==> config.mk <==
export PLATFORM = asap7
export DESIGN_NAME = noise_variance_averager_flat
export DESIGN_NICKNAME = d
export VERILOG_FILES = /design/src/rtl/noise_variance_averager_if.sv /design/src/rtl/noise_variance_averager.sv /design/src/flat_wrapper.sv
export SDC_FILE = /design/constraint.sdc
export NUM_CORES = 1
export LEC_CHECK = 0
export BUFFER_PORTS_ARGS = -buffer_cell BUFx4_ASAP7_75t_R
export CORE_AREA = 1.5 1.5 21.1 21.3
export CORNER = TC
export CTS_BUF_LIST = BUFx2_ASAP7_75t_R BUFx4_ASAP7_75t_R BUFx8_ASAP7_75t_R
export DETAILED_ROUTE_END_ITERATION = 10
export DIE_AREA = 0 0 22.6 22.8
export PLACE_DENSITY = 0.71
export SLEW_MARGIN = 20
export SYNTH_ARGS = -nofsm -noshare
export SYNTH_HDL_FRONTEND = slang
export SYNTH_SLANG_ARGS = --single-unit
==> constraint.sdc <==
# times in ps, capacitances in fF
create_clock -name clk -period 560 [get_ports clk]
set_input_delay 28 -clock clk [delete_from_list [all_inputs] [get_ports clk]]
set_output_delay 28 -clock clk [all_outputs]
set_load 0.5 [all_outputs]
==> src/rtl/noise_variance_averager_if.sv <==
// Result handshake between the noise averager and the denoising stage.
interface noise_variance_averager_if #(
  parameter int VAR_WIDTH = 16
) ();
  logic [VAR_WIDTH-1:0] noise_estimate;
  logic                 noise_valid;
  logic                 acc_saturated;
  logic                 noise_ready;

  modport master (output noise_estimate, output noise_valid, output acc_saturated, input noise_ready);
  modport slave  (input noise_estimate, input noise_valid, input acc_saturated, output noise_ready);
endinterface

==> src/rtl/noise_variance_averager.sv <==
// Sums per-block variances over a frame, divides by block count with a
// restoring divider and hands the frame noise estimate downstream.
module noise_variance_averager #(
  parameter int VAR_WIDTH = 16,
  parameter int ACC_WIDTH = 32
) (
  input  logic                 clk,
  input  logic                 rst_n,
  input  logic                 start_of_frame,
  input  logic                 noise_mean_en,
  input  logic [VAR_WIDTH-1:0] variance_in,
  input  logic [31:0]          blocks_per_frame,
  noise_variance_averager_if.master out_if,
  output logic                 busy
);
  // Remainder must hold a shifted value compared against a 32b count.
  localparam int RW  = ((ACC_WIDTH > 32) ? ACC_WIDTH : 32) + 1;
  localparam int DCW = $clog2(ACC_WIDTH + 1);

  typedef enum logic [1:0] {IDLE, ACCUM, DIVIDE, OUTPUT} state_t;

  state_t               state_q, state_d;
  logic [ACC_WIDTH-1:0] acc_q, acc_d;
  logic [31:0]          cnt_q, cnt_d;
  logic [31:0]          bpf_q, bpf_d;
  logic [ACC_WIDTH-1:0] quot_q, quot_d;
  logic [RW-1:0]        rem_q, rem_d;
  logic [DCW-1:0]       div_cnt_q, div_cnt_d;
  logic [VAR_WIDTH-1:0] est_q, est_d;
  logic                 valid_q, valid_d;
  logic                 sat_q, sat_d;
  logic                 pend_q, pend_d;
  logic                 en_d_q, en_d_d;

  logic                 sample;
  logic [31:0]          bpf_in;
  logic [ACC_WIDTH:0]   sum;
  logic [RW-1:0]        rem_sh, divisor;
  logic                 rem_ge;
  logic                 go_div;

  always_comb begin
    state_d   = state_q;
    acc_d     = acc_q;
    cnt_d     = cnt_q;
    bpf_d     = bpf_q;
    quot_d    = quot_q;
    rem_d     = rem_q;
    div_cnt_d = div_cnt_q;
    est_d     = est_q;
    valid_d   = valid_q;
    sat_d     = sat_q;
    pend_d    = pend_q;
    go_div    = 1'b0;

    en_d_d  = noise_mean_en;
    sample  = noise_mean_en & ~en_d_q;
    bpf_in  = (blocks_per_frame == 32'd0) ? 32'd1 : blocks_per_frame;
    sum     = {1'b0, acc_q} + {{(ACC_WIDTH + 1 - VAR_WIDTH){1'b0}}, variance_in};
    rem_sh  = {rem_q[RW-2:0], acc_q[ACC_WIDTH-1]};
    divisor = RW'(cnt_q);
    rem_ge  = (rem_sh >= divisor);

    case (state_q)
      IDLE: begin
        if (start_of_frame || pend_q) begin
          acc_d   = '0;
          cnt_d   = '0;
          sat_d   = 1'b0;
          bpf_d   = bpf_in;
          pend_d  = 1'b0;
          state_d = ACCUM;
        end
      end
      ACCUM: begin
        if (start_of_frame) begin
          bpf_d = bpf_in;
          sat_d = 1'b0;
          if (sample) begin
            acc_d  = ACC_WIDTH'(variance_in);
            cnt_d  = 32'd1;
            go_div = (bpf_in == 32'd1);
          end else begin
            acc_d = '0;
            cnt_d = '0;
          end
        end else if (sample) begin
          acc_d  = sum[ACC_WIDTH] ? {ACC_WIDTH{1'b1}} : sum[ACC_WIDTH-1:0];
          sat_d  = sat_q | sum[ACC_WIDTH];
          cnt_d  = cnt_q + 32'd1;
          go_div = ((cnt_q + 32'd1) == bpf_q);
        end
        if (go_div) begin
          rem_d     = '0;
          quot_d    = '0;
          div_cnt_d = '0;
          state_d   = DIVIDE;
        end
      end
      DIVIDE: begin
        pend_d    = pend_q | start_of_frame;
        rem_d     = rem_ge ? (rem_sh - divisor) : rem_sh;
        quot_d    = {quot_q[ACC_WIDTH-2:0], rem_ge};
        acc_d     = {acc_q[ACC_WIDTH-2:0], 1'b0};
        div_cnt_d = div_cnt_q + DCW'(1);
        if (div_cnt_q == DCW'(ACC_WIDTH - 1)) state_d = OUTPUT;
      end
      OUTPUT: begin
        pend_d = pend_q | start_of_frame;
        if (!valid_q) begin
          est_d   = (|quot_q[ACC_WIDTH-1:VAR_WIDTH]) ? {VAR_WIDTH{1'b1}} : quot_q[VAR_WIDTH-1:0];
          valid_d = 1'b1;
        end else if (out_if.noise_ready) begin
          valid_d = 1'b0;
          state_d = IDLE;
        end
      end
      default: state_d = IDLE;
    endcase
  end

  always_ff @(posedge clk or negedge rst_n) begin
    if (!rst_n) begin
      state_q   <= IDLE;
      acc_q     <= '0;
      cnt_q     <= '0;
      bpf_q     <= '0;
      quot_q    <= '0;
      rem_q     <= '0;
      div_cnt_q <= '0;
      est_q     <= '0;
      valid_q   <= 1'b0;
      sat_q     <= 1'b0;
      pend_q    <= 1'b0;
      en_d_q    <= 1'b0;
    end else begin
      state_q   <= state_d;
      acc_q     <= acc_d;
      cnt_q     <= cnt_d;
      bpf_q     <= bpf_d;
      quot_q    <= quot_d;
      rem_q     <= rem_d;
      div_cnt_q <= div_cnt_d;
      est_q     <= est_d;
      valid_q   <= valid_d;
      sat_q     <= sat_d;
      pend_q    <= pend_d;
      en_d_q    <= en_d_d;
    end
  end

  assign out_if.noise_estimate = est_q;
  assign out_if.noise_valid    = valid_q;
  assign out_if.acc_saturated  = sat_q;
  assign busy                  = (state_q != IDLE);
endmodule
==> src/flat_wrapper.sv <==
// flat-port wrapper written by rule: the top's interface ports become plain ports
module noise_variance_averager_flat 
#(
  parameter int VAR_WIDTH = 16,
  parameter int ACC_WIDTH = 32
)
  (clk, rst_n, start_of_frame, noise_mean_en, variance_in, blocks_per_frame, busy, out_if_noise_estimate, out_if_noise_valid, out_if_acc_saturated, out_if_noise_ready);
  noise_variance_averager_if #(.VAR_WIDTH(VAR_WIDTH)) out_if_i ();
  input  logic clk;
  input  logic rst_n;
  input  logic start_of_frame;
  input  logic noise_mean_en;
  input  logic [VAR_WIDTH-1:0] variance_in;
  input  logic [31:0] blocks_per_frame;
  output logic busy;
  output wire logic [$bits(out_if_i.noise_estimate)-1:0] out_if_noise_estimate;
  output wire logic [$bits(out_if_i.noise_valid)-1:0] out_if_noise_valid;
  output wire logic [$bits(out_if_i.acc_saturated)-1:0] out_if_acc_saturated;
  input wire logic [$bits(out_if_i.noise_ready)-1:0] out_if_noise_ready;
  assign out_if_noise_estimate = out_if_i.noise_estimate;
  assign out_if_noise_valid = out_if_i.noise_valid;
  assign out_if_acc_saturated = out_if_i.acc_saturated;
  assign out_if_i.noise_ready = out_if_noise_ready;
  noise_variance_averager #(.VAR_WIDTH(VAR_WIDTH), .ACC_WIDTH(ACC_WIDTH)) u_core (.clk(clk), .rst_n(rst_n), .start_of_frame(start_of_frame), .noise_mean_en(noise_mean_en), .variance_in(variance_in), .blocks_per_frame(blocks_per_frame), .out_if(out_if_i), .busy(busy));
endmodule
=== Word-level counts from Yosys, hierarchy flattened ===
Index checks and enable logic that the tools add are counted.

* Register bits: 188
* Input port bits: 53
* Output and inout port bits: 19
* Logic and storage cells: 91

* Add/sub/neg operators: 4
* Order comparisons: 1
* Equal/unequal tests: 13
* Mux-type cells: 39
* Bitwise gates (word level): 5
* Reduce and logical (&&, ||, !) cells: 17

{| class="wikitable"
|+ Operator list
! cell !! count
|-
| two-way mux 32 bit || 12
|-
| case mux 32 bit (2 select lines) || 4
|-
| case mux 32 bit (3 select lines) || 1
|-
| adder 32 x 16 -> 33 bit || 1
|-
| greater-or-equal comparator 33 x 32 -> 1 bit || 1
|-
| adder 32 x 1 -> 32 bit (second input constant) || 1
|-
| equality test 32 x 1 -> 1 bit (second input constant) || 1
|-
| equality test 32 bit || 1
|-
| logical NOT 32 bit || 1
|-
| two-way mux 16 bit || 2
|-
| subtractor 32 bit || 1
|-
| OR reduction 16 bit || 1
|-
| case mux 6 bit (2 select lines) || 1
|-
| two-way mux 1 bit || 10
|-
| two-way mux 2 bit || 5
|-
| AND reduction 3 bit || 3
|-
| != test 2 x 1 -> 1 bit (second input constant) || 4
|-
| case mux 2 bit (4 select lines) || 1
|-
| nonzero test 2 bit || 4
|-
| adder 6 x 1 -> 6 bit (second input constant) || 1
|-
| equality test 6 x 5 -> 1 bit (second input constant) || 1
|-
| two-way mux 6 bit || 1
|-
| AND reduction 2 bit || 3
|-
| AND reduction 5 bit || 1
|-
| other kinds (12) || 17
|}

=== Longest topological paths before layout ===
Gate-level depths: netlist (run 1).

* Depth after elaboration: 8
* Gate-level depth with buffers: 14
* Depth with buffers taken out: 12

=== Worst setup path before layout (run 1) ===
OpenSTA, ideal clock, no wires.

* Kind: register to register
* From: reg u_core.cnt_q[2]
* To: reg u_core.rem_q[24]
* Setup time: 8.7 ps
* Arrival time: 513.2 ps
* Required time: 551.3 ps
* Setup slack: 38.1 ps
* Cell stages (with the launch flop): 14
* Buffers on the path: 4
* Clock period less this slack: 521.9 ps
* Cells stage by stage: DFFASRHQNx1 BUFx6f OR5x1 BUFx6f OR4x1 OR3x2 AND3x1 OR3x1 OR5x1 OR5x2 AND2x4 BUFx12f BUFx12f AO221x1

* Longest elaborated chain between the ends: 7
* Elaborated cells between the ends (all ways): 11
* Classes of those cells: add/sub (2); order compare (1); eq/ne (2); mux (5); reduce/logical (1)

{| class="wikitable"
|+ Ends and longest elaborated chain
! what !! line !! text
|-
| start: declaration || noise_variance_averager.sv:24 || <nowiki>logic [31:0] cnt_q, cnt_d;</nowiki>
|-
| start signal: assignment || noise_variance_averager.sv:139 || <nowiki>cnt_q <= cnt_d;</nowiki>
|-
| adder 32 x 1 -> 32 bit || noise_variance_averager.sv:91 || <nowiki>go_div = ((cnt_q + 32'd1) == bpf_q);</nowiki>
|-
| equality test 32 bit || noise_variance_averager.sv:91 ||
|-
| two-way mux 1 bit || noise_variance_averager.sv:87 || <nowiki>end else if (sample) begin</nowiki>
|-
| two-way mux 1 bit || noise_variance_averager.sv:76 || <nowiki>if (start_of_frame) begin</nowiki>
|-
| two-way mux 1 bit || noise_variance_averager.sv:64 || <nowiki>case (state_q)</nowiki>
|-
| != test 2 x 1 -> 1 bit (no source line) || n/a ||
|-
| AND reduction 2 bit (no source line) || n/a ||
|-
| end signal: assignment || noise_variance_averager.sv:142 || <nowiki>rem_q <= rem_d;</nowiki>
|-
| end: declaration || noise_variance_averager.sv:27 || <nowiki>logic [RW-1:0] rem_q, rem_d;</nowiki>
|}

Parallel ways exist; a longest one is shown, timed or not. The select of a mux whose other input is x is not followed.
A chain may end at the register's enable or synchronous reset.

=== Final worst setup path (run 1) ===
* From: reg u_core.cnt_q[17]
* To: reg u_core.quot_q[0]

* Longest elaborated chain between the ends: 7
* Elaborated cells between the ends (all ways): 9
* Classes of those cells: add/sub (1); order compare (1); eq/ne (2); mux (4); reduce/logical (1)

{| class="wikitable"
|+ Ends and longest elaborated chain
! what !! line !! text
|-
| adder 32 x 1 -> 32 bit || noise_variance_averager.sv:91 ||
|-
| equality test 32 bit || noise_variance_averager.sv:91 ||
|-
| two-way mux 1 bit || noise_variance_averager.sv:87 ||
|-
| two-way mux 1 bit || noise_variance_averager.sv:76 ||
|-
| two-way mux 1 bit || noise_variance_averager.sv:64 ||
|-
| != test 2 x 1 -> 1 bit (no source line) || n/a ||
|-
| AND reduction 2 bit (no source line) || n/a ||
|-
| end signal: assignment || noise_variance_averager.sv:141 || <nowiki>quot_q <= quot_d;</nowiki>
|-
| end: declaration || noise_variance_averager.sv:26 || <nowiki>logic [ACC_WIDTH-1:0] quot_q, quot_d;</nowiki>
|}

Parallel ways exist; a longest one is shown, timed or not. The select of a mux whose other input is x is not followed.

==> impl_metrics.json, run 1 <==
{
  "netlist_instances": 1502,
  "clockBufferDepth": 2,
  "place.gp.congestion": 0.630,
  "status": "complete, no violations",
  "yosys.area_share.simple_pct": 20.3,
  "async_reset_ff_share_pct": 100,
  "arrival_ps": 633,
  "path_class": "flop to flop",
  "vias_per_cell": 8.23,
  "power.share.switching_pct": 43.8,
  "row_count": 72,
  "core_area_um2": 380,
  "drtPass1Iterations": 4,
  "detail-route-antenna-nets": 0,
  "final_cells": 1996,
  "cp_cell_sequence": "OR4x1, OR5x1, OR3x2, AND3x1, OR3x1, OR5x1, OR5x2, NAND2x2, BUFx10, OAI22x1",
  "first_global_vias": 14285,
  "drive_gt1_share_pct": 33.9,
  "power_mw": 2.97,
  "setup.worst_path.end_class": "flop",
  "worst_pin_slew_ps": 237,
  "min_path_type": "primary input to flop",
  "finalMaxSlewViolations": 0,
  "utilization_pct": 62.7,
  "rsz0062_at_grt": "no",
  "worst_path_most_repeated_cell": "OR5x1",
  "synthToLayoutAreaGrowth_pct": 14.7,
  "chipWidth_um": 22.6,
  "fin_nets": 1894,
  "synthesis.area_um2": 208,
  "yosysUniqueCellTypes": 46,
  "power.net_switching_mw": 1.30,
  "num_vias": 16418,
  "finalWirelength_mm": 4.82,
  "synth_area_leaders": "DFFASRHQNx1, XNOR2x2, AO21x1",
  "yosys.area.top_type": "DFFASRHQNx1",
  "finalSetupViolCount": 0,
  "final_cell_mix": "DFFASRHQNx1, TIEHIx1, INVx1",
  "yosys_warnings": 1,
  "combPwrFrac_pct": 66.3,
  "cp-start-kind": "flop",
  "slew_headroom_pct": 26.1,
  "reg2regPathDepth": 10,
  "syn_area_per_cell_um2": 0.138,
  "finalHoldViolCount": 0,
  "final_area_um2": 238,
  "slowest_delay_ps": 88,
  "io_pins": 72,
  "n_antenna_cell": 0,
  "initial_utilization_pct": 54.7,
  "synth_compound_area_share_pct": 27.8,
  "grt_max_degree": 67,
  "path_buf_inv": 1,
  "cts_root_buffer": "BUFx4",
  "power.internal_mw": 1.67,
  "post_dp_cell_area_um2": 224,
  "p_leak_nw": 167,
  "fin_setup_tns_ps": 0,
  "slowest_stage": "DFFASRHQNx1",
  "grt_pass1_wl_mm": 7.47,
  "drc": 0,
  "pwr_density_cell_mw_per_mm2": 12500,
  "worstPathMaxFanout": 33,
  "die_area_um2": 515,
  "ys_ff_latch": 188,
  "wire_per_inst_um": 2.42,
  "clk_pin_slew_ps": 22,
  "yosysSeqAreaShare_pct": 34.3,
  "finalClockSkew_ps": 7.20,
  "cts_buffers": 17,
  "synth_comb_area_leader": "compound AO/OA/AOI/OAI gates",
  "vdd_drop_max_v": 0.00440,
  "htree_levels": 4,
  "hold_depth": 3,
  "cts_sinks": 188,
  "dp_hpwl_mm": 3.40,
  "crit_family": "simple AND/OR/NAND/NOR gates",
  "grt.total_usage_pct": 11.0,
  "globalRouteOverflowTotal": 0,
  "p_clk_share_pct": 9.9,
  "fp.dieH_um": 22.8,
  "maxCapViolations": 0,
  "crit_required_ps": 636,
  "fmax_ghz": 1.79,
  "period_share_pct": 99.6,
  "placedCellCount": 1853,
  "synth.top_cell.area_share_pct": 34.3,
  "synthAdderAreaFrac_pct": 1.14,
  "yosys.area_share.xor_xnor_pct": 9.68,
  "power_frac_seq_pct": 23.8,
  "drt_iter0_markers": 548,
  "finalCriticalPeriod_ps": 558,
  "synth_ff_type": "DFFASRHQNx1",
  "cts_tree": "built",
  "clk_latency_ps": 88,
  "cp.depth": 10,
  "port-buffer-count": 71
}
[timing repair]
| item | 4_1_cts | 5_1_grt |
|---|---|---|
| hold buffers | 107 | 4 |
| gates resized for setup | 0 | 1 |
| setup buffers | 0 | 0 |
| endpoints found under the hold margin | 146 | 4 |
| endpoints found under the setup margin | 0 | 33 |
[power by group through the flow]
stage	combinational (mW)	sequential [mW]	clock (mW)
after floorplan	1.72	0.684	0
after global placement	1.90	0.713	0
after detailed placement	1.92	0.715	0
after CTS	1.96	0.705	0.297
after global routing	2.05	0.717	0.309
final	1.97	0.706	0.295
[routing by layer]
layer  wire (um)  vias up  GRT usage [%]
M1             -     5944              -
M2          1740     9236           26.5
M3          2470     1174           23.2
M4           551       64           2.11
M5            59        0           1.72
M6             0        0              0
M7             0        -              0
[state kept, by name, indices dropped and copies added, names as in the netlist, 2 cells and up]
name                          flops
u_core.acc_q                     32
u_core.bpf_q                     32
u_core.cnt_q                     32
u_core.quot_q                    32
u_core.rem_q                     32
u_core.out_if.noise_estimate     16
u_core.div_cnt_q                  6
u_core.state_q                    2
[area by class of cell]
cell class	instances	area, um^2
fillers	1935	142
multi-input cells	1074	122
flip-flops and latches	188	71.3
repair buffers	230	19.9
tie cells	188	8.22
inverters	140	6.12
well taps	144	4.20
clock inverters	14	3.09
clock buffers	18	2.97
[synthesized netlist by cell type, types with 46 or more instances]
master,instances
NOR2x1,46
OR3x1,60
XNOR2x2,99
AO21x1,132
INVx1,140
AND2x2,64
DFFASRHQNx1,188
NAND2x1,56
BUFx2,88
AND3x1,66
OA21x2,60
AO32x1,49
[path summary, 6_finish.rpt]
path / slack (ps) / to / start
min in group asynchronous: 21 / u_core.acc_q[6] / rst_n
min reg2reg: 56 / u_core.out_if.noise_estimate[14] / u_core.out_if.noise_estimate[14]
min: 8 / u_core.acc_q[11] / variance_in[11]
max: 2 / u_core.quot_q[0] / u_core.cnt_q[17]
max in group asynchronous: 391 / u_core.rem_q[25] / rst_n
max reg2reg: 2 / u_core.quot_q[0] / u_core.cnt_q[17]
[worst reg2reg max path: stages (launching register included)]
cell         delay [ps]
DFFASRHQNx1          88
OR4x1                61
OR5x1                65
OR3x2                48
AND3x1               22
OR3x1                29
OR5x1                50
OR5x2                74
NAND2x2              32
BUFx10               37
OAI22x1              42
[logic make-up (layout without fill, tap and decap cells)]
logic type	Yosys count	in the layout
AOI/OAI and AO/OA	491	491
xor gates and xnor gates	125	125
adders and majority gates	17	17
buffers and inverters	239	402
DFF	188	188
other	1	188
and+or+nand+nor	441	441
[stage by stage]
| stage | hold slack, ps | worst slack (ps) |
|---|---|---|
| floorplan | 6.84 | 38.1 |
| global placement | 42.9 | 20.5 |
| detailed placement | 43.1 | 15.2 |
| CTS | 0.290 | 9.31 |
| global route | 1.49 | 0.679 |
| finish | 7.91 | 2.40 |
No activity file was read; power rests on OpenSTA's default activity.
==> run 2, diff against run 1 <==
--- a/config.mk
+++ b/config.mk
@@ -5,13 +5,13 @@
 export SDC_FILE = /design/constraint.sdc
 export NUM_CORES = 1
 export LEC_CHECK = 0
-export BUFFER_PORTS_ARGS = -buffer_cell BUFx4_ASAP7_75t_R
 export CORE_AREA = 1.5 1.5 21.1 21.3
 export CORNER = TC
 export CTS_BUF_LIST = BUFx2_ASAP7_75t_R BUFx4_ASAP7_75t_R BUFx8_ASAP7_75t_R
 export DETAILED_ROUTE_END_ITERATION = 10
 export DIE_AREA = 0 0 22.6 22.8
-export PLACE_DENSITY = 0.71
+export DONT_BUFFER_PORTS = 1
+export PLACE_DENSITY = 0.69
 export SLEW_MARGIN = 20
 export SYNTH_ARGS = -nofsm -noshare
 export SYNTH_HDL_FRONTEND = slang
==> run 2 against run 1 <==
Die area stayed put; cell count rose by 0.10%; routed wire length up 3.8%; design area decreased by 0.60%; clock-buffer cell count shrank 1; non-clock buffer count grew 2; worst setup slack better by 8.3 ps; utilization shrank 0.38 points; via count rose by 1.6%; clock power barely moved; critical path type unchanged; largest cell class unchanged; largest power group unchanged.
==> impl_metrics.json, run 2 (same netlist as run 1, synthesis figures left out) <==
{
  "clockBufferDepth": 2,
  "dp_hpwl_mm": 3.38,
  "finalClockSkew_ps": 8.76,
  "htree_levels": 4,
  "vias_per_cell": 8.35,
  "cp-start-kind": "flop",
  "cts_root_buffer": "BUFx4",
  "drtPass1Iterations": 6,
  "fin_ws_ps": 10.7,
  "maxCapViolations": 0,
  "power_frac_seq_pct": 23.4,
  "reg2reg_from": "u_core.cnt_q[4]",
  "rsz0062_at_grt": "no",
  "pwr_density_cell_mw_per_mm2": 12800,
  "finalMaxSlewViolations": 0,
  "power_mw": 3.02,
  "setup.worst_path.end_class": "flop",
  "place.gp.congestion": 0.632,
  "worstHoldStart": "blocks_per_frame[22]",
  "num_vias": 16676,
  "power.net_switching_mw": 1.33,
  "cts_buffers": 17,
  "dp_slack_ps": 10.4,
  "finalWirelength_mm": 5.01,
  "m4WireLength_um": 616,
  "grt.total_usage_pct": 11.3,
  "arrival_ps": 625,
  "synthToLayoutAreaGrowth_pct": 14.0,
  "drt_iter0_markers": 594,
  "fin_nets": 1896,
  "finalHoldViolCount": 0,
  "path_class": "flop to flop",
  "crit_start": "u_core.cnt_q[4]",
  "core_area_um2": 380,
  "first_global_vias": 14336,
  "vdd_drop_max_v": 0.00405,
  "min_path_type": "primary input to flop",
  "die_area_um2": 515,
  "power.internal_mw": 1.69,
  "clk_latency_ps": 88,
  "status": "complete, no violations",
  "row_count": 72,
  "io_pins": 72,
  "chipWidth_um": 22.6,
  "grt_max_degree": 133,
  "dr.max_layer_used": "M7",
  "cts_tree": "built",
  "final_area_um2": 237,
  "port-buffer-count": 0,
  "n_antenna_cell": 0,
  "wire_per_inst_um": 2.51,
  "fp.dieH_um": 22.8,
  "post_dp_cell_area_um2": 217,
  "fin_setup_tns_ps": 0,
  "finalCriticalPeriod_ps": 549,
  "cts_sinks": 188,
  "period_share_pct": 98.1,
  "initial_utilization_pct": 54.7,
  "detail-route-antenna-nets": 0,
  "drc": 0,
  "clk_pin_slew_ps": 23,
  "wl_m2_mm": 1.80,
  "p_leak_nw": 165,
  "globalRouteOverflowTotal": 0,
  "power.share.switching_pct": 43.9,
  "worst_pin_slew_ps": 233,
  "grt_pass1_wl_mm": 7.61,
  "fmax_ghz": 1.82,
  "p_clk_share_pct": 9.8,
  "dr_wl_m3_mm": 2.50,
  "combPwrFrac_pct": 66.7,
  "finalSetupViolCount": 0,
  "slew_headroom_pct": 27.2,
  "worstPathMaxFanout": 12,
  "crit_required_ps": 636,
  "drive_gt1_share_pct": 33.9,
  "final_cell_mix": "DFFASRHQNx1, TIEHIx1, BUFx2"
}
-- run 2: cell count changes in the layout (fill, tap and decap cells not counted), moves of 3 or more --
cell          before  now
CKINVDCx6p67       1    4
BUFx4             71    1
INVx5              4    1
BUFx2            112  183
-- run 2: metrics by stage --
| stage | hold slack (ps) | utilization (%) | instances |
|---|---|---|---|
| 6_report | 6.49 | 62.3 | 1998 |
| 5_1_grt | 0.612 | 62.3 | 1998 |
| 4_1_cts | 0.0424 | 61.9 | 1984 |
| 3_5_place_dp | 11.9 | 57.0 | 1780 |
| 3_3_place_gp | 12.1 | 57.0 | 1780 |
| 2_1_floorplan | 6.84 | - | 1689 |
-- run 2: final cells by class --
| cell class | count | area, um^2 |
|---|---|---|
| clock buffers | 17 | 2.90 |
| fillers | 1937 | 143 |
| tie cells | 188 | 8.22 |
| flip-flops and latches | 188 | 71.3 |
| repair buffers | 232 | 18.4 |
| multi-input cells | 1074 | 122 |
| clock inverters | 15 | 3.22 |
| inverters | 140 | 6.12 |
| well taps | 144 | 4.20 |
-- run 2: worst max-delay path, stage by stage (launching register included) --
cell         delay [ps]
DFFASRHQNx1          63
OR5x2                84
OR4x1                64
OR3x2                51
AND3x1               21
OR3x1                28
OR5x1                51
OR5x2                74
NAND2x2              38
BUFx3                39
OAI22x1              15
-- run 2: worst paths after layout --
path	endpoint	slack (ps)	depth (start not counted)
setup / recovery	u_core.quot_q[2]	11	10
hold / removal	u_core.bpf_q[22]	6	5
setup reg to reg	u_core.quot_q[2]	11	10
hold reg to reg	u_core.out_if.noise_estimate[11]	56	1
max in group asynchronous	u_core.rem_q[27]	397	6
min in group asynchronous	u_core.bpf_q[31]	14	5
-- run 2: power by group through the flow --
stage | sequential [mW] | clock [mW] | combinational (mW)
finish | 0.708 | 0.297 | 2.02
global route | 0.718 | 0.311 | 2.09
CTS | 0.706 | 0.299 | 1.99
detailed placement | 0.715 | 0 | 1.88
global placement | 0.715 | 0 | 1.86
floorplan | 0.684 | 0 | 1.72
-- run 2: what timing repair did --
| action | CTS | global route |
|---|---|---|
| setup buffers | 0 | 0 |
| endpoints found under the hold margin | 246 | 18 |
| hold buffers | 172 | 13 |
| endpoints found under the setup margin | 0 | 55 |
-- run 2: routing by layer --
metal / up-vias / track usage (%)
M1: 5947 / -
M2: 9368 / 27.8
M3: 1282 / 22.7
M4: 75 / 2.43
M5: 2 / 1.89
M6: 2 / 0
M7: - / 0
